Note: the PDK is modified. The flow below ran on ASAP7 with modified .lib files, in which the cells' delays, pin capacitances and power were randomly rescaled. The results are therefore not those of the original ASAP7. The other PDK files (.lef, .gds, wire RC) are unchanged.

===== config.mk =====
export PLATFORM = asap7
export DESIGN_NAME = mul_sequencer
export DESIGN_NICKNAME = d
export VERILOG_FILES = /design/src/rtl/mul_sequencer_pkg.sv /design/src/rtl/mul_sequencer.sv
export SDC_FILE = /design/constraint.sdc
export NUM_CORES = 1
export LEC_CHECK = 0
export BUFFER_PORTS_ARGS = -buffer_cell BUFx2_ASAP7_75t_R
export CAP_MARGIN = 0
export CORE_ASPECT_RATIO = 0.9
export CORE_MARGIN = 2
export CORE_UTILIZATION = 53
export CORNER = TC
export DETAILED_ROUTE_END_ITERATION = 12
export PLACE_DENSITY = 0.83
export RECOVER_POWER = 50
export SYNTH_ARGS = -nofsm -noshare
export SYNTH_HDL_FRONTEND = slang
export SYNTH_SLANG_ARGS = --single-unit
export TC_NLDM_LIB_FILES = /design/modified/asap7sc7p5t_AO_RVT_TT_nldm_211120.lib /design/modified/asap7sc7p5t_INVBUF_RVT_TT_nldm_220122.lib /design/modified/asap7sc7p5t_OA_RVT_TT_nldm_211120.lib /design/modified/asap7sc7p5t_SIMPLE_RVT_TT_nldm_211120.lib /design/modified/asap7sc7p5t_SEQ_RVT_TT_nldm_220123.lib

===== constraint.sdc =====
# times in ps, capacitances in fF
create_clock -name clk -period 490 [get_ports clk]
set_input_delay 98 -clock clk [delete_from_list [all_inputs] [get_ports clk]]
set_output_delay 98 -clock clk [all_outputs]
set_load 2 [all_outputs]

===== src/rtl/mul_sequencer_pkg.sv =====
// Shared constants for the multiply sequencer and the execute-stage ALU it borrows.
package mul_sequencer_pkg;

    // ALU control encodings
    localparam logic [1:0] ALU_ADD = 2'b00;
    localparam logic [1:0] ALU_SUB = 2'b01;
    localparam logic [1:0] ALU_AND = 2'b10;
    localparam logic [1:0] ALU_ORR = 2'b11;

    // Sequencer states
    typedef enum logic [1:0] {
        IDLE = 2'd0,
        ITER = 2'd1,
        DONE = 2'd2
    } state_t;

    // Bit positions inside the 4-bit NZCV flag vector
    localparam int FLAG_N = 3;
    localparam int FLAG_Z = 2;
    localparam int FLAG_C = 1;
    localparam int FLAG_V = 0;

endpackage


===== src/rtl/mul_sequencer.sv =====
// MUL/MLA sequencer: iterative shift-add on the shared ALU add path.
// Owns the ALU and stalls the pipeline while busy; passes the pipeline's
// ALU request straight through while idle.
module mul_sequencer
    import mul_sequencer_pkg::*;
#(
    parameter int WIDTH      = 32,
    parameter bit EARLY_TERM = 1'b1
) (
    input  logic             clk,
    input  logic             reset,
    input  logic             start,
    input  logic             is_mla,
    input  logic [WIDTH-1:0] rm,
    input  logic [WIDTH-1:0] rs,
    input  logic [WIDTH-1:0] rn,
    input  logic [WIDTH-1:0] pipe_a,
    input  logic [WIDTH-1:0] pipe_b,
    input  logic [1:0]       pipe_ctrl,
    output logic [WIDTH-1:0] alu_a,
    output logic [WIDTH-1:0] alu_b,
    output logic [1:0]       alu_ctrl,
    input  logic [WIDTH-1:0] alu_result,
    output logic             busy,
    output logic             done,
    output logic [WIDTH-1:0] result,
    output logic [1:0]       nz
);

    localparam int            CW       = (WIDTH > 1) ? $clog2(WIDTH) : 1;
    localparam logic [CW-1:0] CNT_LAST = CW'(WIDTH - 1);

    state_t           state;
    logic [WIDTH-1:0] acc, mcand, mplier;
    logic [CW-1:0]    cnt;

    logic [WIDTH-1:0] acc_nxt, mplier_sh, acc_init;
    logic             iter_last;

    function automatic logic [1:0] nz_of(input logic [WIDTH-1:0] v);
        return {v[WIDTH-1], v == '0};
    endfunction

    // Per-iteration next values; the add result is only taken on a set multiplier bit
    always_comb begin
        acc_nxt   = mplier[0] ? alu_result : acc;
        mplier_sh = mplier >> 1;
        iter_last = (EARLY_TERM && (mplier_sh == '0)) || (cnt == CNT_LAST);
        acc_init  = is_mla ? rn : '0;
    end

    // ALU ownership: accumulate during ITER, pipeline pass-through otherwise
    always_comb begin
        alu_a    = pipe_a;
        alu_b    = pipe_b;
        alu_ctrl = pipe_ctrl;
        if (state == ITER) begin
            alu_a    = acc;
            alu_b    = mcand;
            alu_ctrl = ALU_ADD;
        end
    end

    // Sequencer FSM with registered busy/done/result/nz
    always_ff @(posedge clk) begin
        if (reset) begin
            state  <= IDLE;
            acc    <= '0;
            mcand  <= '0;
            mplier <= '0;
            cnt    <= '0;
            busy   <= 1'b0;
            done   <= 1'b0;
            result <= '0;
            nz     <= 2'b00;
        end else begin
            case (state)
                IDLE: begin
                    done <= 1'b0;
                    if (start) begin
                        acc    <= acc_init;
                        mcand  <= rm;
                        mplier <= rs;
                        cnt    <= '0;
                        busy   <= 1'b1;
                        if (rs == '0) begin
                            // nothing to add: the product is just the accumulate term
                            state  <= DONE;
                            done   <= 1'b1;
                            result <= acc_init;
                            nz     <= nz_of(acc_init);
                        end else begin
                            state <= ITER;
                        end
                    end
                end
                ITER: begin
                    acc    <= acc_nxt;
                    mcand  <= mcand << 1;
                    mplier <= mplier_sh;
                    cnt    <= cnt + 1'b1;
                    if (iter_last) begin
                        state  <= DONE;
                        done   <= 1'b1;
                        result <= acc_nxt;
                        nz     <= nz_of(acc_nxt);
                    end
                end
                DONE: begin
                    state <= IDLE;
                    busy  <= 1'b0;
                    done  <= 1'b0;
                end
                default: begin
                    state <= IDLE;
                    busy  <= 1'b0;
                    done  <= 1'b0;
                end
            endcase
        end
    end

endmodule


===== asap7_excerpts/config.mk =====
# Excerpt of asap7/config.mk
# The design's config.mk overrides what is set with ?=.
export DONT_USE_CELLS          = *x1p*_ASAP7* *xp*_ASAP7*
export DONT_USE_CELLS          += SDF* ICG*
export PLACE_DENSITY ?= 0.60
export MIN_ROUTING_LAYER       ?= M2
export MIN_CLK_ROUTING_LAYER   ?= M4
export MAX_ROUTING_LAYER       ?= M7

===== asap7_excerpts/tech.lef =====
# Excerpt of asap7/lef/asap7_tech_1x_201209.lef
LAYER M2
  TYPE ROUTING ;
  DIRECTION HORIZONTAL ;
  WIDTH 0.018 ;
  PITCH 0.045 0.036 ;
END M2
LAYER M3
  TYPE ROUTING ;
  DIRECTION VERTICAL ;
  PITCH 0.036 ;
  WIDTH 0.018 ;
END M3
LAYER M4
  TYPE ROUTING ;
  DIRECTION HORIZONTAL ;
  PITCH 0.048 ;
  WIDTH 0.024 ;
END M4
LAYER M5
  TYPE ROUTING ;
  DIRECTION VERTICAL ;
  PITCH 0.048 ;
  WIDTH 0.024 ;
END M5
LAYER M6
  TYPE ROUTING ;
  DIRECTION HORIZONTAL ;
  PITCH 0.064 ;
  WIDTH 0.032 ;
END M6
LAYER M7
  TYPE ROUTING ;
  DIRECTION VERTICAL ;
  PITCH 0.064 ;
  WIDTH 0.032 ;
  TYPE ROUTING ;
  DIRECTION VERTICAL ;
END M7
# Excerpt of asap7/lef/asap7sc7p5t_28_R_1x_220121a.lef
SITE asap7sc7p5t
  CLASS CORE ;
  SIZE 0.054 BY 0.270 ;
END asap7sc7p5t

===== asap7_excerpts/setRC.tcl =====
# Excerpt of asap7/setRC.tcl
# Resistance in kohm and capacitance in fF, per um of wire. Final timing uses extracted values instead.
set_layer_rc -layer M2 -resistance 4.62311E-02 -capacitance 1.84542E-01
set_layer_rc -layer M3 -resistance 3.63251E-02 -capacitance 1.53955E-01
set_layer_rc -layer M4 -resistance 2.03083E-02 -capacitance 1.89434E-01
set_layer_rc -layer M5 -resistance 1.93005E-02 -capacitance 1.71593E-01
set_layer_rc -layer M6 -resistance 1.18619E-02 -capacitance 1.76146E-01
set_layer_rc -layer M7 -resistance 1.25311E-02 -capacitance 1.47030E-01
set_wire_rc -signal -resistance 3.23151E-02 -capacitance 1.73323E-01
set_wire_rc -clock -resistance 5.13971E-02 -capacitance 1.44549E-01

===== asap7_excerpts/modified/cells.lib =====
/* Modified .lib (not the original ASAP7 values) */
/* An excerpt, not the whole library; the values are the modified ones that the flow read. Cells:
   for some kinds of gate, the type with the most total area after synthesis of the first run. Some
   cells of the worst setup path after layout of the first run are included. Delay tables are given
   for some arcs of that path, cut to the rows and columns near its slews and loads. Of an arc's
   conditions, only those that set its delay on the path are kept. The other tables are samples, cut
   to their first index points. Units and nominal conditions, the same in each file, are given once.
   Other cells, attributes and tables are omitted. */
/* /design/modified/asap7sc7p5t_AO_RVT_TT_nldm_211120.lib (modified) */
library (asap7sc7p5t_AO_RVT_TT_nldm_211120) {
  delay_model : table_lookup;
  capacitive_load_unit (1,ff);
  leakage_power_unit : "1pW";
  time_unit : "1ps";
  voltage_unit : "1V";
  nom_voltage : 0.7;
  lu_table_template (delay_template_7x7_x1) {
    variable_1 : input_net_transition;
    variable_2 : total_output_net_capacitance;
  }
  cell (AO21x1_ASAP7_75t_R) {
    area : 0.08748;
    leakage_power () {
      value : 106.773;
    }
    pin (Y) {
      direction : output;
      function : "(A1 * A2) + (B)";
      timing () {
        related_pin : "B";
        timing_sense : positive_unate;
        timing_type : combinational;
        when : "(!A1 * A2)";
        cell_fall (delay_template_7x7_x1) {
          index_1 ("20, 40, 80");
          index_2 ("0.72, 1.44, 2.88");
          values ( \
            "31.7564, 35.6667, 42.4678", \
            "37.3348, 41.3769, 48.2886", \
            "45.3422, 49.5717, 56.7004" \
          );
        }
      }
    }
    pin (A1) {
      direction : input;
      capacitance : 0.717272;
    }
    pin (A2) {
      direction : input;
      capacitance : 0.735326;
    }
    pin (B) {
      direction : input;
      capacitance : 0.736251;
    }
  }
}
/* /design/modified/asap7sc7p5t_INVBUF_RVT_TT_nldm_220122.lib (modified) */
library (asap7sc7p5t_INVBUF_RVT_TT_nldm_211120) {
  lu_table_template (delay_template_7x7_x1) {
    variable_1 : input_net_transition;
    variable_2 : total_output_net_capacitance;
  }
  cell (BUFx2_ASAP7_75t_R) {
    area : 0.0729;
    leakage_power () {
      value : 90.0412;
    }
    pin (Y) {
      direction : output;
      function : "A";
      timing () {
        related_pin : "A";
        timing_sense : positive_unate;
        timing_type : combinational;
        cell_fall (delay_template_7x7_x1) {
          index_1 ("5, 10, 20");
          index_2 ("1.44, 2.88, 5.76");
          values ( \
            "17.7302, 20.657, 25.7093", \
            "19.3481, 22.2957, 27.3486", \
            "22.8809, 25.7463, 30.7349" \
          );
        }
      }
    }
    pin (A) {
      direction : input;
      capacitance : 0.598392;
    }
  }
  cell (INVx1_ASAP7_75t_R) {
    area : 0.04374;
    leakage_power () {
      value : 40.4155;
    }
    pin (Y) {
      direction : output;
      function : "!A";
    }
    pin (A) {
      direction : input;
      capacitance : 0.855501;
    }
  }
  cell (INVx2_ASAP7_75t_R) {
    area : 0.05832;
    pin (Y) {
      direction : output;
      function : "!A";
      timing () {
        related_pin : "A";
        timing_sense : negative_unate;
        timing_type : combinational;
        cell_fall (delay_template_7x7_x1) {
          index_1 ("20, 40, 80");
          index_2 ("2.88, 5.76");
          values ( \
            "19.7256, 27.5222", \
            "26.2575, 36.8319", \
            "34.8173, 49.6136" \
          );
        }
      }
    }
    pin (A) {
      direction : input;
      capacitance : 1.64608;
    }
  }
}
/* /design/modified/asap7sc7p5t_OA_RVT_TT_nldm_211120.lib (modified) */
library (asap7sc7p5t_OA_RVT_TT_nldm_211120) {
  lu_table_template (delay_template_7x7_x1) {
    variable_1 : input_net_transition;
    variable_2 : total_output_net_capacitance;
  }
  power_lut_template (power_template_7x7_x1) {
    variable_1 : input_transition_time;
    variable_2 : total_output_net_capacitance;
  }
  cell (OA211x2_ASAP7_75t_R) {
    area : 0.11664;
    leakage_power () {
      value : 112.497;
    }
    pin (Y) {
      direction : output;
      function : "(A1 * B * C) + (A2 * B * C)";
      timing () {
        related_pin : "A1";
        timing_sense : positive_unate;
        timing_type : combinational;
        cell_rise (delay_template_7x7_x1) {
          index_1 ("5, 10, 20");
          index_2 ("1.44, 2.88, 5.76");
          values ( \
            "22.6628, 26.2695, 32.2912", \
            "23.8766, 27.4878, 33.5024", \
            "26.5429, 30.1411, 36.1379" \
          );
        }
      }
      internal_power () {
        related_pin : "C";
        when : "(!A1 * A2 * B)";
        rise_power (power_template_7x7_x1) {
          index_1 ("5, 10");
          index_2 ("1.44, 2.88");
          values ( \
            "0.160557, 0.165831", \
            "0.158875, 0.164268" \
          );
        }
      }
    }
    pin (A1) {
      direction : input;
      capacitance : 0.580829;
    }
    pin (A2) {
      direction : input;
      capacitance : 0.615121;
    }
    pin (B) {
      direction : input;
      capacitance : 0.468636;
    }
    pin (C) {
      direction : input;
      capacitance : 0.4813;
    }
  }
}
/* /design/modified/asap7sc7p5t_SIMPLE_RVT_TT_nldm_211120.lib (modified) */
library (asap7sc7p5t_SIMPLE_RVT_TT_nldm_211120) {
  lu_table_template (delay_template_7x7_x1) {
    variable_1 : input_net_transition;
    variable_2 : total_output_net_capacitance;
  }
  power_lut_template (power_template_7x7_x1) {
    variable_1 : input_transition_time;
    variable_2 : total_output_net_capacitance;
  }
  cell (AND3x1_ASAP7_75t_R) {
    area : 0.08748;
    leakage_power () {
      value : 75.57;
    }
    pin (Y) {
      direction : output;
      function : "(A * B * C)";
      timing () {
        related_pin : "A";
        timing_sense : positive_unate;
        timing_type : combinational;
        cell_rise (delay_template_7x7_x1) {
          index_1 ("5, 10, 20");
          index_2 ("0.72, 1.44, 2.88");
          values ( \
            "33.2929, 39.0421, 48.8744", \
            "35.2625, 41.0836, 50.803", \
            "39.619, 45.2727, 55.0878" \
          );
        }
      }
    }
    pin (A) {
      direction : input;
      capacitance : 0.861042;
    }
    pin (B) {
      direction : input;
      capacitance : 0.807402;
    }
    pin (C) {
      direction : input;
      capacitance : 0.806343;
    }
  }
  cell (NAND2x1_ASAP7_75t_R) {
    area : 0.08748;
    leakage_power () {
      value : 100.359;
    }
    pin (Y) {
      direction : output;
      function : "(!A) + (!B)";
      timing () {
        related_pin : "B";
        timing_sense : negative_unate;
        timing_type : combinational;
        cell_rise (delay_template_7x7_x1) {
          index_1 ("10, 20, 40");
          index_2 ("1.44, 2.88, 5.76");
          values ( \
            "11.7201, 16.9476, 27.2271", \
            "14.9341, 20.1598, 30.3939", \
            "20.0359, 26.5987, 37.2164" \
          );
        }
      }
      internal_power () {
        related_pin : "B";
        rise_power (power_template_7x7_x1) {
          index_1 ("5, 10");
          index_2 ("0.72, 1.44");
          values ( \
            "0.126032, 0.131045", \
            "0.121074, 0.125002" \
          );
        }
      }
    }
    pin (A) {
      direction : input;
      capacitance : 1.24763;
    }
    pin (B) {
      direction : input;
      capacitance : 1.24782;
    }
  }
  cell (NOR2x1_ASAP7_75t_R) {
    area : 0.08748;
    leakage_power () {
      value : 73.0359;
    }
    pin (Y) {
      direction : output;
      function : "(!A * !B)";
      timing () {
        related_pin : "B";
        timing_sense : negative_unate;
        timing_type : combinational;
        cell_fall (delay_template_7x7_x1) {
          index_1 ("80, 160");
          index_2 ("0.72, 1.44");
          values ( \
            "20.9959, 26.9989", \
            "28.0542, 36.2455" \
          );
        }
      }
    }
    pin (A) {
      direction : input;
      capacitance : 1.04141;
    }
    pin (B) {
      direction : input;
      capacitance : 1.05787;
    }
  }
  cell (OR5x1_ASAP7_75t_R) {
    area : 0.11664;
    leakage_power () {
      value : 67.6034;
    }
    pin (Y) {
      direction : output;
      function : "(A) + (B) + (C) + (D) + (E)";
      timing () {
        related_pin : "A";
        timing_sense : positive_unate;
        timing_type : combinational;
        cell_rise (delay_template_7x7_x1) {
          index_1 ("5, 10");
          index_2 ("0.72, 1.44");
          values ( \
            "20.3458, 24.3269", \
            "22.4757, 26.4253" \
          );
        }
      }
    }
    pin (A) {
      direction : input;
      capacitance : 0.60966;
    }
    pin (B) {
      direction : input;
      capacitance : 0.554207;
    }
    pin (C) {
      direction : input;
      capacitance : 0.552247;
    }
    pin (D) {
      direction : input;
      capacitance : 0.55299;
    }
    pin (E) {
      direction : input;
      capacitance : 0.597014;
    }
  }
}
/* /design/modified/asap7sc7p5t_SEQ_RVT_TT_nldm_220123.lib (modified) */
library (asap7sc7p5t_SEQ_RVT_TT_nldm_220123) {
  lu_table_template (delay_template_7x7) {
    variable_1 : input_net_transition;
    variable_2 : total_output_net_capacitance;
  }
  power_lut_template (passive_power_template_7x1) {
    variable_1 : input_transition_time;
  }
  cell (DFFHQNx1_ASAP7_75t_R) {
    area : 0.2916;
    leakage_power () {
      value : 259.603;
    }
    pin (QN) {
      direction : output;
      function : "IQN";
      timing () {
        related_pin : "CLK";
        timing_sense : non_unate;
        timing_type : rising_edge;
        cell_rise (delay_template_7x7) {
          index_1 ("5, 10, 20");
          index_2 ("2.88, 5.76, 11.52");
          values ( \
            "62.6796, 76.6526, 101.469", \
            "64.4992, 78.4703, 103.287", \
            "67.9209, 81.8932, 106.709" \
          );
        }
      }
    }
    pin (CLK) {
      direction : input;
      capacitance : 0.541199;
      internal_power () {
        when : "(!D * !QN)";
        fall_power (passive_power_template_7x1) {
          index_1 ("5, 10, 20");
          values ( \
            "0.390209, 0.387875, 0.383864" \
          );
        }
      }
    }
    pin (D) {
      direction : input;
      capacitance : 0.637057;
    }
    ff (IQN,IQNN) {
      clocked_on : "CLK";
      next_state : "!D";
    }
  }
}

Results with the modified .lib:
; ---- After elaboration in Yosys (flattened, before gate mapping)
; Index checks and enable logic that the tools add are counted.
[totals]
regBits = 139
input_bits = 198
[op_classes]
n_reduce_logical = 11
bitwise_logic = 1
muxes = 31
n_eq_ne = 5
addsub = 1
[ops]
columns = operator, count
row1 = 32-bit two-way mux, 10
row2 = 32-bit one-hot mux with 2 select lines, 4
row3 = 32-bit zero test, 4
row4 = 2-bit two-way mux, 7
row5 = 5-bit one-hot mux with 2 select lines, 1
row6 = 2-bit one-hot mux with 2 select lines, 2
row7 = "2-bit inequality test, second input constant", 3
row8 = 2-bit AND reduction, 3
row9 = "5-bit by 1-bit adder with 5-bit output, second input constant", 1
row10 = "5-bit == test, second input constant", 1
row11 = 5-bit two-way mux, 1
row12 = 1-bit two-way mux, 4
row13 = 1-bit one-hot mux with 2 select lines, 2
row14 = 4-bit AND reduction, 1
row15 = "2-bit by 1-bit == test with 1-bit output, second input constant", 1
row16 = 2-bit zero test, 1
row17 = 2-bit nonzero test, 1
row18 = 1-bit logical OR, 1
row19 = 1-bit inverter, 1

; ---- Depth between registers and ports, before layout
; Gate-level depths: netlist of the first run.
[logic_depth]
ltp_word = 5
ltp_mapped = 8
depth_no_buf = 6

; ---- Least setup slack after synthesis of the first run
; Ideal clock, no wire load.
[synth_path]
path_type = in2reg
start = input rs[16]
end = register nz[0]
path_buffers = 2
t_arrival_ps = 399.9
t_required_ps = 467.8
stages = 8
setup_time_ps = 22.2
path_slack_ps = 67.9
cell_sequence = OR4x1 -> OR5x1 -> OR4x1 -> AO221x1 -> BUFx3 -> BUFx6f -> NAND2x1 -> AND3x2
[synth_via]
elab_chain_cells = 3
[synth_lines]
columns = element, line
row1 = "start, declared", mul_sequencer.sv:15  ; input logic [WIDTH-1:0] rs,
row2 = 32-bit zero test, mul_sequencer.sv:86  ; if (rs == '0) begin
row3 = 2-bit inequality test (no line), -
row4 = 4-bit AND reduction (no line), -
row5 = "end signal, assigned", mul_sequencer.sv:91  ; nz <= nz_of(acc_init);
row6 = "end signal, assigned", mul_sequencer.sv:106  ; nz <= nz_of(acc_nxt);
row7 = "end, declared", mul_sequencer.sv:27  ; output logic [1:0] nz
; No other way between the ends.
; A chain may end at the register's enable or synchronous reset.

; ---- Worst setup path in the final report of the first run
[layout_path]
start = register state[0]
end = output alu_a[4]
[layout_via]
elab_chain_cells = 2
[layout_lines]
columns = element, line
row1 = "start, declared", mul_sequencer.sv:33  ; state_t state;
row2 = "start signal, assigned", mul_sequencer.sv:67  ; state <= IDLE;
row3 = "start signal, assigned", mul_sequencer.sv:88  ; state <= DONE;
row4 = "start signal, assigned", mul_sequencer.sv:93  ; state <= ITER;
row5 = 2-bit by 1-bit == test with 1-bit output, mul_sequencer.sv:57  ; if (state == ITER) begin
row6 = 32-bit two-way mux, mul_sequencer.sv:57
row7 = "end, declared", mul_sequencer.sv:20  ; output logic [WIDTH-1:0] alu_a,
; No other way between the ends.

; ---- The excerpt's cells in the synthesized netlist of the first run
[synth_cell_usage]
columns = lib_cell, count, total_area_um2
row1 = DFFHQNx1, 138, 40.241
row2 = NAND2x1, 171, 14.959
row3 = OA211x2, 126, 14.697
row4 = AO21x1, 132, 11.547
row5 = NOR2x1, 69, 6.036
row6 = BUFx2, 81, 5.905
row7 = AND3x1, 34, 2.974
row8 = INVx1, 52, 2.274
row9 = OR5x1, 15, 1.750
row10 = types not in the excerpt (18), 134, 16.563
row11 = all cells, 952, 116.946

; ---- Worst setup path after layout of the first run, arc by arc
; Extracted parasitics: loads include the wires, and delays are computed at the effective capacitance, not at the whole load.
[layout_launch]
path_type = reg2out
launch_clk_at_ps = 83.9
[layout_arcs]
columns = lib_cell, arc, edge_in_out, input_wire_delay_ps, input_slew_ps, fanout, output_load_fF, arc_delay_ps
row1 = DFFHQNx1, CLK to QN, rise to rise, 0.0, 15.7, 4, 4.42, 73.8
row2 = INVx2, A to Y, rise to fall, 0.3, 54.1, 3, 2.92, 29.4
row3 = NAND2x1, B to Y, fall to rise, 0.2, 33.4, 2, 1.73, 19.6
row4 = BUFx8, A to Y, rise to rise, 0.0, 29.4, 77, 76.20, 55.4
row5 = NOR2x1, B to Y, rise to fall, 24.4, 123.4, 1, 0.86, 26.2
row6 = AO21x1, B to Y, fall to fall, 0.1, 28.8, 1, 0.69, 34.1
row7 = BUFx2, A to Y, fall to fall, 0.1, 15.7, 1, 2.32, 23.0
[layout_path_end]
t_arrival_ps = 370.7
t_required_ps = 392.0
path_slack_ps = 21.3

Results with the modified .lib:
==> flow_summary.json, run 1 <==
{
  "cts_root_buffer": "BUFx4_ASAP7_75t_R",
  "avgSynthCellArea_sq_um": 0.1228,
  "fmaxAchievable_ghz": 2.133,
  "std_cell_rows": 51,
  "die_y_um": 18.09,
  "setup_violations": 0,
  "placedInstanceArea_sq_um": 137.3,
  "fin_worst_skew_ps": 5.974,
  "power_per_cell_area_nw_per_um2": 7213,
  "synthesized_netlist_net_count": 1150,
  "finalWirelength_mm": 3.279,
  "die-area_sq_um": 355.6,
  "die_w_um": 19.66,
  "initial_utilization_pct": 54.61,
  "drt_pass1_iterations": 4,
  "totalPowerFinal_uw": 1039,
  "antennaDiodeCount": 0,
  "groute.usage.overall_pct": 10.67,
  "synthesis.instances": 952,
  "synth.lib_cells_used.distinct": 27,
  "worstSetupPathType": "flip-flop to output pin",
  "critical_path.startpoint_type": "flip-flop",
  "synthDominantAreaCellType": "DFFHQNx1_ASAP7_75t_R",
  "synth_area_leaders": "DFFHQNx1_ASAP7_75t_R, NAND2x1_ASAP7_75t_R, OA211x2_ASAP7_75t_R",
  "count_of_port_buffers_added_during_placement": 299,
  "post-route-period-util_pct": 95.66,
  "wl_per_cell_um": 2.492,
  "slew_headroom_pct": -27.15,
  "run_status": "finished with violations",
  "io_pins": 300,
  "clkSinkCount": 138,
  "grtUsagem3_pct": 18.25,
  "synth_seq_area_share_pct": 34.41,
  "tritoncts.num_buffers": 17,
  "design.core.area_sq_um": 214.2,
  "hold_viol_final": 0,
  "tritoncts": "built",
  "via_count_of_the_first_global_routing_pass": 9098,
  "drive_gt1_share_pct": 41.10,
  "grt_first_pass_wirelength_mm": 4.911,
  "number_of_levels_in_the_clock_h_tree": 4,
  "post_route_antenna_net_violation_count": 0,
  "fillers": 1162,
  "post_drt_via_cell_ratio": 7.719,
  "globalRoutem4Util_pct": 4.890,
  "static-leakage-power_uw": 0.1047,
  "worst_pin_slew_ps": 406.9,
  "slew_violations": 41,
  "timing.final.crit_period_ps": 468.7,
  "syn2layout_area_growth_pct": 23.13,
  "violated_checks": "slew limit",
  "syn-cell-area_sq_um": 116.9,
  "clk_latency_ps": 84,
  "total_via_count_after_detailed_routing": 10160,
  "grt_start_max_net_pins": 78,
  "crit_required_ps": 392,
  "timing.critical_path.to_type": "output pin",
  "critPathMaxFanout": 77,
  "dr.first_iter.drc_count": 341,
  "worst-endpoint-arrival_ps": 371,
  "half_perimeter_wire_length_of_the_detailed_placement_result_mm": 2.534,
  "fin_tns_setup_ps": 0,
  "finalNetCount": 1400,
  "top_usage_layer": "M2",
  "routabilityCongestion": 0.5910,
  "final_design_area_no_fill_sq_um": 144.0,
  "cap_violations": 0,
  "top_area_cell_type_share_of_the_netlist_area_pct": 34.41,
  "grtUsagem2_pct": 24.63,
  "globalRouteOverflowTotal": 0,
  "clkTransAtPathRegs_ps": 17,
  "irDropWorstVdd_uv": 3142,
  "rsz0062_at_grt": "false",
  "yosys_warnings": 1,
  "clk_path_buf_depth": 2,
  "flops_latches_synth": 138,
  "drc_violations_left": 0,
  "holdCritPathClass": "input pin to flip-flop"
}
-- layout by cell type, fill, tap and decap left out, types with 2 or more instances in the layout --
master                instances
OA21x2_ASAP7_75t_R            7
AOI22x1_ASAP7_75t_R           2
BUFx3_ASAP7_75t_R             9
INVx2_ASAP7_75t_R             2
BUFx2_ASAP7_75t_R           307
AOI211x1_ASAP7_75t_R         31
BUFx24_ASAP7_75t_R            6
OR4x1_ASAP7_75t_R            11
OR3x1_ASAP7_75t_R             6
AO21x1_ASAP7_75t_R          132
OR2x2_ASAP7_75t_R             3
AO221x1_ASAP7_75t_R           2
AOI21x1_ASAP7_75t_R           4
INVx5_ASAP7_75t_R             2
OAI21x1_ASAP7_75t_R          33
AND4x1_ASAP7_75t_R            8
OR5x1_ASAP7_75t_R            15
NOR2x1_ASAP7_75t_R           68
BUFx6f_ASAP7_75t_R            2
NAND2x1_ASAP7_75t_R         171
DFFHQNx1_ASAP7_75t_R        137
INVx1_ASAP7_75t_R            51
AO32x1_ASAP7_75t_R            2
AND2x2_ASAP7_75t_R            6
OA211x2_ASAP7_75t_R         126
INVx4_ASAP7_75t_R             4
BUFx10_ASAP7_75t_R           18
AND5x1_ASAP7_75t_R            8
AND3x1_ASAP7_75t_R           34
-- cells by family (layout without fill, tap and decap cells) --
logic type             count (synthesis)  after routing  synth area share (%)
buffers and inverters                142            404                 7.705
AND/OR/NAND/NOR                      332            332                 25.66
AO/OA/AOI/OAI                        340            340                 32.23
flip-flops                           138            138                 34.41
-- path summary, 6_finish.rpt --
check / from / to / slack (ps) / depth (start not counted)
worst max-delay path: state[0] / alu_a[4] / 21 / 6
worst max register to register: mplier[0] / nz[0] / 84 / 7
worst min-delay path: rs[18] / mplier[18] / 59 / 4
worst min register to register: mplier[8] / mplier[8] / 73 / 1
-- synth_stat cells (all sizes together) --
| cell | count |
|---|---|
| OA21 | 7 |
| AO221 | 2 |
| AOI21 | 4 |
| OAI21 | 33 |
| OR2 | 3 |
| INV | 53 |
| OR4 | 11 |
| OR5 | 15 |
| OA211 | 126 |
| AOI211 | 31 |
| BUF | 89 |
| AOI22 | 2 |
| AND4 | 8 |
| NAND2 | 171 |
| AO21 | 132 |
| NOR2 | 69 |
| AO32 | 2 |
| AND5 | 8 |
| OA222 | 1 |
| OR3 | 6 |
| AND2 | 6 |
| DFFHQN | 138 |
| AND3 | 35 |
-- repair_timing --
item / in CTS / in global routing
hold buffers: 0 / 0
setup buffers: 0 / 1
gates resized for setup: 1 / 3
cloned: 0 / 0
setup endpoints to repair: 10 / 36
-- sequential cells by signal, summed over array words and instances (netlist names), 2 cells and up --
register / cells
acc: 32
mcand: 32
mplier: 32
result: 32
cnt: 5
state: 2
-- critical path, stage by stage, from the launching register on --
cell	delay, ps
DFFHQNx1_ASAP7_75t_R	74
INVx2_ASAP7_75t_R	29
NAND2x1_ASAP7_75t_R	20
BUFx8_ASAP7_75t_R	55
NOR2x1_ASAP7_75t_R	26
AO21x1_ASAP7_75t_R	34
BUFx2_ASAP7_75t_R	23
-- where the power goes --
part | internal, uW | switching (uW)
sequential | 274 | 54.7
clock | 180 | 163
combinational | 139 | 228
total | 593 | 446
-- routing by layer --
| layer | up-vias | wire length (um) |
|---|---|---|
| M6 | 2 | 0 |
| M3 | 801 | 1342 |
| M1 | 3882 | - |
| M2 | 5275 | 1224 |
| M5 | 2 | 255 |
| M4 | 196 | 455 |
| M7 | - | 0 |
-- metrics by stage --
stage / hold slack (ps) / utilization, % / std cells / setup WS, ps
finish: 58.62 / 67.24 / 1316 / 21.26
floorplan: 69.80 / - / 952 / 67.87
CTS: 56.80 / 67.25 / 1315 / 3.609
global route: 53.61 / 67.24 / 1316 / 2.695
detailed placement: 73.33 / 64.13 / 1284 / 21.89
global placement: 72.82 / 64.13 / 1284 / 25.15
-- final cells by class --
class	count	area, sq um	area share (%)
inverter	53	2.377	1.650
multi-input combinational	672	67.75	47.05
tap	102	2.974	2.066
sequential	138	40.26	27.96
clock buffer	24	6.065	4.212
timing repair buffer	320	23.97	16.65
clock inverter	7	0.5978	0.4151
Note: power is estimated with default switching activity, not from simulation.
==> run 2, diff against run 1 <==
==> constraint.sdc (replaced) <==
# times in ps, capacitances in fF
create_clock -name clk -period 490 [get_ports clk]
set_input_delay 49 -clock clk [delete_from_list [all_inputs] [get_ports clk]]
set_output_delay 49 -clock clk [all_outputs]
set_load 2 [all_outputs]
Results with the modified .lib:
==> run 2 against run 1 <==
Against the previous run:
- the run still ends with slew limit unresolved
- power decreased by 1.6%
- setup slack got worse by 20 ps
- non-clock buffer count decreased by 7
- flip-flop and latch count unchanged
- wire length decreased by 1.4%
- via count decreased by 0.92%
- worst hold slack got worse by 48 ps
- cell area decreased by 0.61%
- sequential power about the same
- core utilization decreased by 0.41 points
- critical path type unchanged
==> flow_summary.json, run 2 (synthesis gave the netlist of run 1 again) <==
{
  "run_status": "finished with violations",
  "violated_checks": "slew limit",
  "detailroute.wirelength.m4_um": 487,
  "commonest_cells_after_routing_fill_and_taps_aside": "BUFx2_ASAP7_75t_R, NAND2x1_ASAP7_75t_R, DFFHQNx1_ASAP7_75t_R",
  "worstSetupPathType": "flip-flop to output pin",
  "syn2layout_area_growth_pct": 22.38,
  "io_pins": 300,
  "groute.usage.overall_pct": 10.57,
  "static-leakage-power_uw": 0.1038,
  "layout.area.seq_sq_um": 40.24,
  "reg2reg_slack_ps": 51,
  "number_of_levels_in_the_clock_h_tree": 4,
  "die-area_sq_um": 355.6,
  "timing.critical_path.to_type": "output pin",
  "tritoncts.num_buffers": 17,
  "design.core.area_sq_um": 214.2,
  "holdCritPathClass": "input pin to flip-flop",
  "clkTransAtPathRegs_ps": 17,
  "total_via_count_after_detailed_routing": 10070,
  "count_of_port_buffers_added_during_placement": 299,
  "whs_path_depth": 4,
  "finalNetCount": 1393,
  "post_route_antenna_net_violation_count": 0,
  "worst_hold_startpoint": "rs[19]",
  "tritoncts": "built",
  "slew_headroom_pct": -10.21,
  "dr.first_iter.drc_count": 297,
  "worst-endpoint-arrival_ps": 440,
  "clk_path_buf_depth": 2,
  "drc_violations_left": 0,
  "drive_gt1_share_pct": 40.76,
  "crit_required_ps": 441,
  "half_perimeter_wire_length_of_the_detailed_placement_result_mm": 2.514,
  "post_cts_hold_fix_bufs": 0,
  "dr_wl_m3_mm": 1.328,
  "die_w_um": 19.66,
  "hold_viol_final": 0,
  "fin_tns_setup_ps": 0,
  "dp.cells": 1278,
  "std_cell_rows": 51,
  "rsz0062_at_grt": "false",
  "worst-r2r-cell-count": 5,
  "initial_utilization_pct": 54.61,
  "cts.repair_timing.setup_buffer_count": 0,
  "wl_per_cell_um": 2.471,
  "clk_latency_ps": 84,
  "fin_worst_skew_ps": 5.968,
  "routabilityCongestion": 0.5884,
  "antennaDiodeCount": 0,
  "globalRouteOverflowTotal": 0,
  "multiInputGateArea_sq_um": 67.75,
  "timing.hold.worst_endpoint": "mplier[19]",
  "power_per_cell_area_nw_per_um2": 7141,
  "post-route-period-util_pct": 99.76,
  "setup_violations": 0,
  "irDropWorstVdd_uv": 2883,
  "clkSinkCount": 138,
  "slew_violations": 64,
  "critical_path.startpoint_type": "flip-flop",
  "grt_start_max_net_pins": 99,
  "wl_m2_mm": 1.161,
  "grt_first_pass_wirelength_mm": 4.885,
  "worst_pin_slew_ps": 352.7,
  "die_y_um": 18.09,
  "fillers": 1116,
  "finalWirelength_mm": 3.234,
  "r2r_end": "mplier[31]",
  "timing.rr.start": "state[0]",
  "critPathMaxFanout": 91,
  "fmaxAchievable_ghz": 2.046,
  "via_count_of_the_first_global_routing_pass": 9075,
  "post_drt_via_cell_ratio": 7.689,
  "mostFrequentLayoutCell": "BUFx2_ASAP7_75t_R",
  "timing.final.crit_period_ps": 488.8,
  "cts_root_buffer": "BUFx4_ASAP7_75t_R",
  "drt_pass1_iterations": 4,
  "fin_cells": 1309,
  "cap_violations": 0
}
==> run 2: cell count changes in the layout (fill, tap and decap cells not counted), sizes merged <==
cell	delta
INV	+1
BUF	-8
==> run 2: power by group <==
| group | internal [uW] | switching [uW] |
|---|---|---|
| clock network | 167 | 162 |
| logic | 138 | 227 |
| registers | 274 | 54.6 |
==> run 2: per-layer routing <==
layer / GRT usage, % / vias up
M7: 0 / -
M3: 18.07 / 828
M5: 5.025 / 4
M4: 5.261 / 191
M6: 0 / 2
M1: - / 3868
M2: 23.97 / 5172
==> run 2: metrics by stage <==
step | power (uW) | util [%] | setup WS (ps) | cell area (sq um) | hold slack [ps]
finish | 1022 | 66.83 | 1.195 | 143.1 | 10.47
global route | 1054 | 66.83 | 11.14 | 143.1 | 7.107
CTS | 1022 | 66.85 | 21.30 | 143.2 | 8.295
detailed placement | 696.7 | 63.91 | 47.34 | 136.9 | 72.75
global placement | 693.2 | 63.91 | 52.39 | 136.9 | 73.03
floorplan | 615.7 | - | 116.9 | 116.9 | 69.80
==> run 2: worst max path at each step <==
stage,from,end,slack (ps),cells after the start
2_1_floorplan,rs[16],nz[0],117,8
3_3_place_gp,rs[7],result[5],52,8
3_5_place_dp,rs[7],result[2],47,8
4_1_cts,state[0],alu_b[30],21,6
5_1_grt,state[0],alu_b[1],11,6
6_report,state[0],alu_b[10],1,6
==> run 2: timing repair <==
action	in CTS	in global routing
setup endpoints to repair	0	8
gates resized for setup	0	2
hold endpoints to repair	0	0
==> run 2: layout make-up <==
cell class	count	share of cell area, %
multi-input combinational	672	47.34
sequential	138	28.12
timing repair buffer	313	16.38
clock buffer	23	3.932
tap	102	2.078
inverter	53	1.681
clock inverter	8	0.4686
==> run 2: critical path: stages (launching register included) <==
cell                  delay (ps)
DFFHQNx1_ASAP7_75t_R          74
INVx2_ASAP7_75t_R             35
NAND2x1_ASAP7_75t_R           36
BUFx10_ASAP7_75t_R            46
NOR2x1_ASAP7_75t_R            42
AO21x1_ASAP7_75t_R            38
BUFx2_ASAP7_75t_R             24
==> run 3, diff against run 2 <==
--- a/config.mk
+++ b/config.mk
@@ -12,7 +12,7 @@
 export CORE_UTILIZATION = 53
 export CORNER = TC
 export DETAILED_ROUTE_END_ITERATION = 12
-export PLACE_DENSITY = 0.83
+export PLACE_DENSITY_LB_ADDON = 0.2
 export RECOVER_POWER = 50
 export SYNTH_ARGS = -nofsm -noshare
 export SYNTH_HDL_FRONTEND = slang
Results with the modified .lib:
==> run 3 against run 2 <==
Against the previous run:
- the flow still finishes with violations (slew limit)
- global-route usage fell by 0.090 points
- die area unchanged
- core utilization is 0.33 points higher
- first-iteration DRC count up 39%
- critical path depth did not move
- non-clock buffer count down 1
- via count is 0.98% lower
- critical path type unchanged
- largest cell class unchanged
- largest power group unchanged
==> flow_summary.json, run 3 (synthesis gave the netlist of run 1 again) <==
{
  "timing.critical_path.to_type": "output pin",
  "cts_root_buffer": "BUFx4_ASAP7_75t_R",
  "switchingPower_uw": 443.9,
  "post_drt_via_cell_ratio": 7.613,
  "clkSinkCount": 138,
  "drt_pass1_iterations": 4,
  "fin_tns_setup_ps": 0,
  "grt_first_pass_wirelength_mm": 4.812,
  "fin_worst_skew_ps": 6.042,
  "rsz0062_at_grt": "false",
  "irDropWorstVdd_uv": 3840,
  "groute.usage.overall_pct": 10.48,
  "initial_utilization_pct": 54.61,
  "globalRouteOverflowTotal": 0,
  "crit_required_ps": 441,
  "std_cell_rows": 51,
  "commonest_cells_after_routing_fill_and_taps_aside": "BUFx2_ASAP7_75t_R, NAND2x1_ASAP7_75t_R, DFFHQNx1_ASAP7_75t_R",
  "post_cts_hold_fix_bufs": 0,
  "finalNetCount": 1392,
  "syn2layout_area_growth_pct": 22.98,
  "wl_per_cell_um": 2.465,
  "slew_headroom_pct": -27.89,
  "clk_path_buf_depth": 2,
  "setup_violations": 0,
  "drc_violations_left": 0,
  "mostFrequentLayoutCell": "BUFx2_ASAP7_75t_R",
  "post-route-period-util_pct": 94.32,
  "power.sequential.fraction_pct": 31.8,
  "dr.first_iter.drc_count": 413,
  "worst-endpoint-arrival_ps": 413,
  "p_int_uw": 595.0,
  "count_of_port_buffers_added_during_placement": 299,
  "run_status": "finished with violations",
  "clk_latency_ps": 85,
  "finalWirelength_mm": 3.227,
  "p_clk_share_pct": 33.1,
  "violated_checks": "slew limit",
  "io_pins": 300,
  "grtUsagem2_pct": 24.35,
  "holdCritPathClass": "input pin to flip-flop",
  "top_usage_layer": "M2",
  "static-leakage-power_uw": 0.1046,
  "die_w_um": 19.66,
  "antennaDiodeCount": 0,
  "tritoncts": "built",
  "totalPowerFinal_uw": 1039,
  "grtUsagem3_pct": 17.06,
  "critical_path.startpoint_type": "flip-flop",
  "fmaxAchievable_ghz": 2.164,
  "globalRoutem4Util_pct": 5.053,
  "design.core.area_sq_um": 214.2,
  "cap_violations": 0,
  "worst_pin_slew_ps": 409.3,
  "number_of_levels_in_the_clock_h_tree": 4,
  "clkTransAtPathRegs_ps": 17,
  "die_y_um": 18.09,
  "post_route_antenna_net_violation_count": 0,
  "combinationalPowerShare_pct": 35.2,
  "timing.final.crit_period_ps": 462.2,
  "drive_gt1_share_pct": 41.09,
  "slew_violations": 139,
  "half_perimeter_wire_length_of_the_detailed_placement_result_mm": 2.441,
  "critPathMaxFanout": 75,
  "grt_start_max_net_pins": 107,
  "power_per_cell_area_nw_per_um2": 7224,
  "via_count_of_the_first_global_routing_pass": 8920,
  "switching_share_pct": 42.72,
  "routabilityCongestion": 0.5948,
  "worstSetupPathType": "flip-flop to output pin",
  "die-area_sq_um": 355.6,
  "total_via_count_after_detailed_routing": 9966,
  "tritoncts.num_buffers": 17,
  "hold_viol_final": 0
}
run 3: changes by cell type in the layout (fill, tap and decap cells not counted), moves of 2 or more:
cell	previous run	this run
BUFx2_ASAP7_75t_R	303	305
BUFx24_ASAP7_75t_R	5	7
INVx3_ASAP7_75t_R	3	0
NOR2x1_ASAP7_75t_R	68	66
NOR2x2_ASAP7_75t_R	1	3
run 3: critical path: stages (launching register included):
cell and delay [ps]:
DFFHQNx1_ASAP7_75t_R 74, INVx2_ASAP7_75t_R 41, NAND2x2_ASAP7_75t_R 29, BUFx10_ASAP7_75t_R 40, NOR2x1_ASAP7_75t_R 40, AO21x1_ASAP7_75t_R 38, BUFx2_ASAP7_75t_R 23
run 3: what timing repair did:
| action | CTS | global route |
|---|---|---|
| resized for setup | 0 | 5 |
| setup endpoints to repair | 0 | 26 |
| setup buffers | 0 | 0 |
run 3: final cells by class:
class                           instances  area, sq um
Tap cell                              102        2.974
Clock buffer                           25        6.138
Fill cell                            1214        70.33
Multi-Input combinational cell        672        67.94
Inverter                               53        2.420
Timing Repair Buffer                  312        23.52
Sequential cell                       138        40.24
Clock inverter                          7       0.5832
run 3: worst paths after layout:
| check | end | slack (ps) | cells past startpoint | start |
|---|---|---|---|---|
| worst max-delay path | alu_b[21] | 28 | 6 | state[0] |
| worst min-delay path | mplier[25] | 9 | 4 | rs[25] |
| worst max register to register | cnt[2] | 32 | 5 | state[0] |
| worst min register to register | mplier[24] | 74 | 1 | mplier[24] |
run 3: power by group through the flow:
| stage | Combinational [uW] | Sequential, uW | Clock (uW) |
|---|---|---|---|
| floorplan | 289 | 326 | 0 |
| global placement | 359 | 336 | 0 |
| detailed placement | 362 | 336 | 0 |
| CTS | 363 | 329 | 346 |
| global route | 385 | 332 | 356 |
| finish | 366 | 330 | 343 |
run 3: layer usage:
layer / part of all wire, % / wire length (um) / vias to the layer above
M1: - / - / 3867
M2: 38 / 1234 / 5119
M3: 40 / 1286 / 773
M4: 13 / 415 / 203
M5: 9.0 / 290 / 4
M6: 0 / 0 / 0
M7: 0 / 0 / -
run 3: per-stage QoR:
stage / cells / area, sq um / setup slack, ps / utilization (%) / hold slack (ps)
after global placement: 1277 / 137.0 / 63.25 / 63.98 / 72.61
after global routing: 1309 / 143.8 / 5.902 / 67.16 / 5.339
after detailed placement: 1277 / 137.0 / 63.52 / 63.98 / 72.91
after floorplan: 952 / 116.9 / 116.9 / - / 69.80
after CTS: 1309 / 143.7 / 14.94 / 67.12 / 8.042
final: 1309 / 143.8 / 27.84 / 67.16 / 9.088
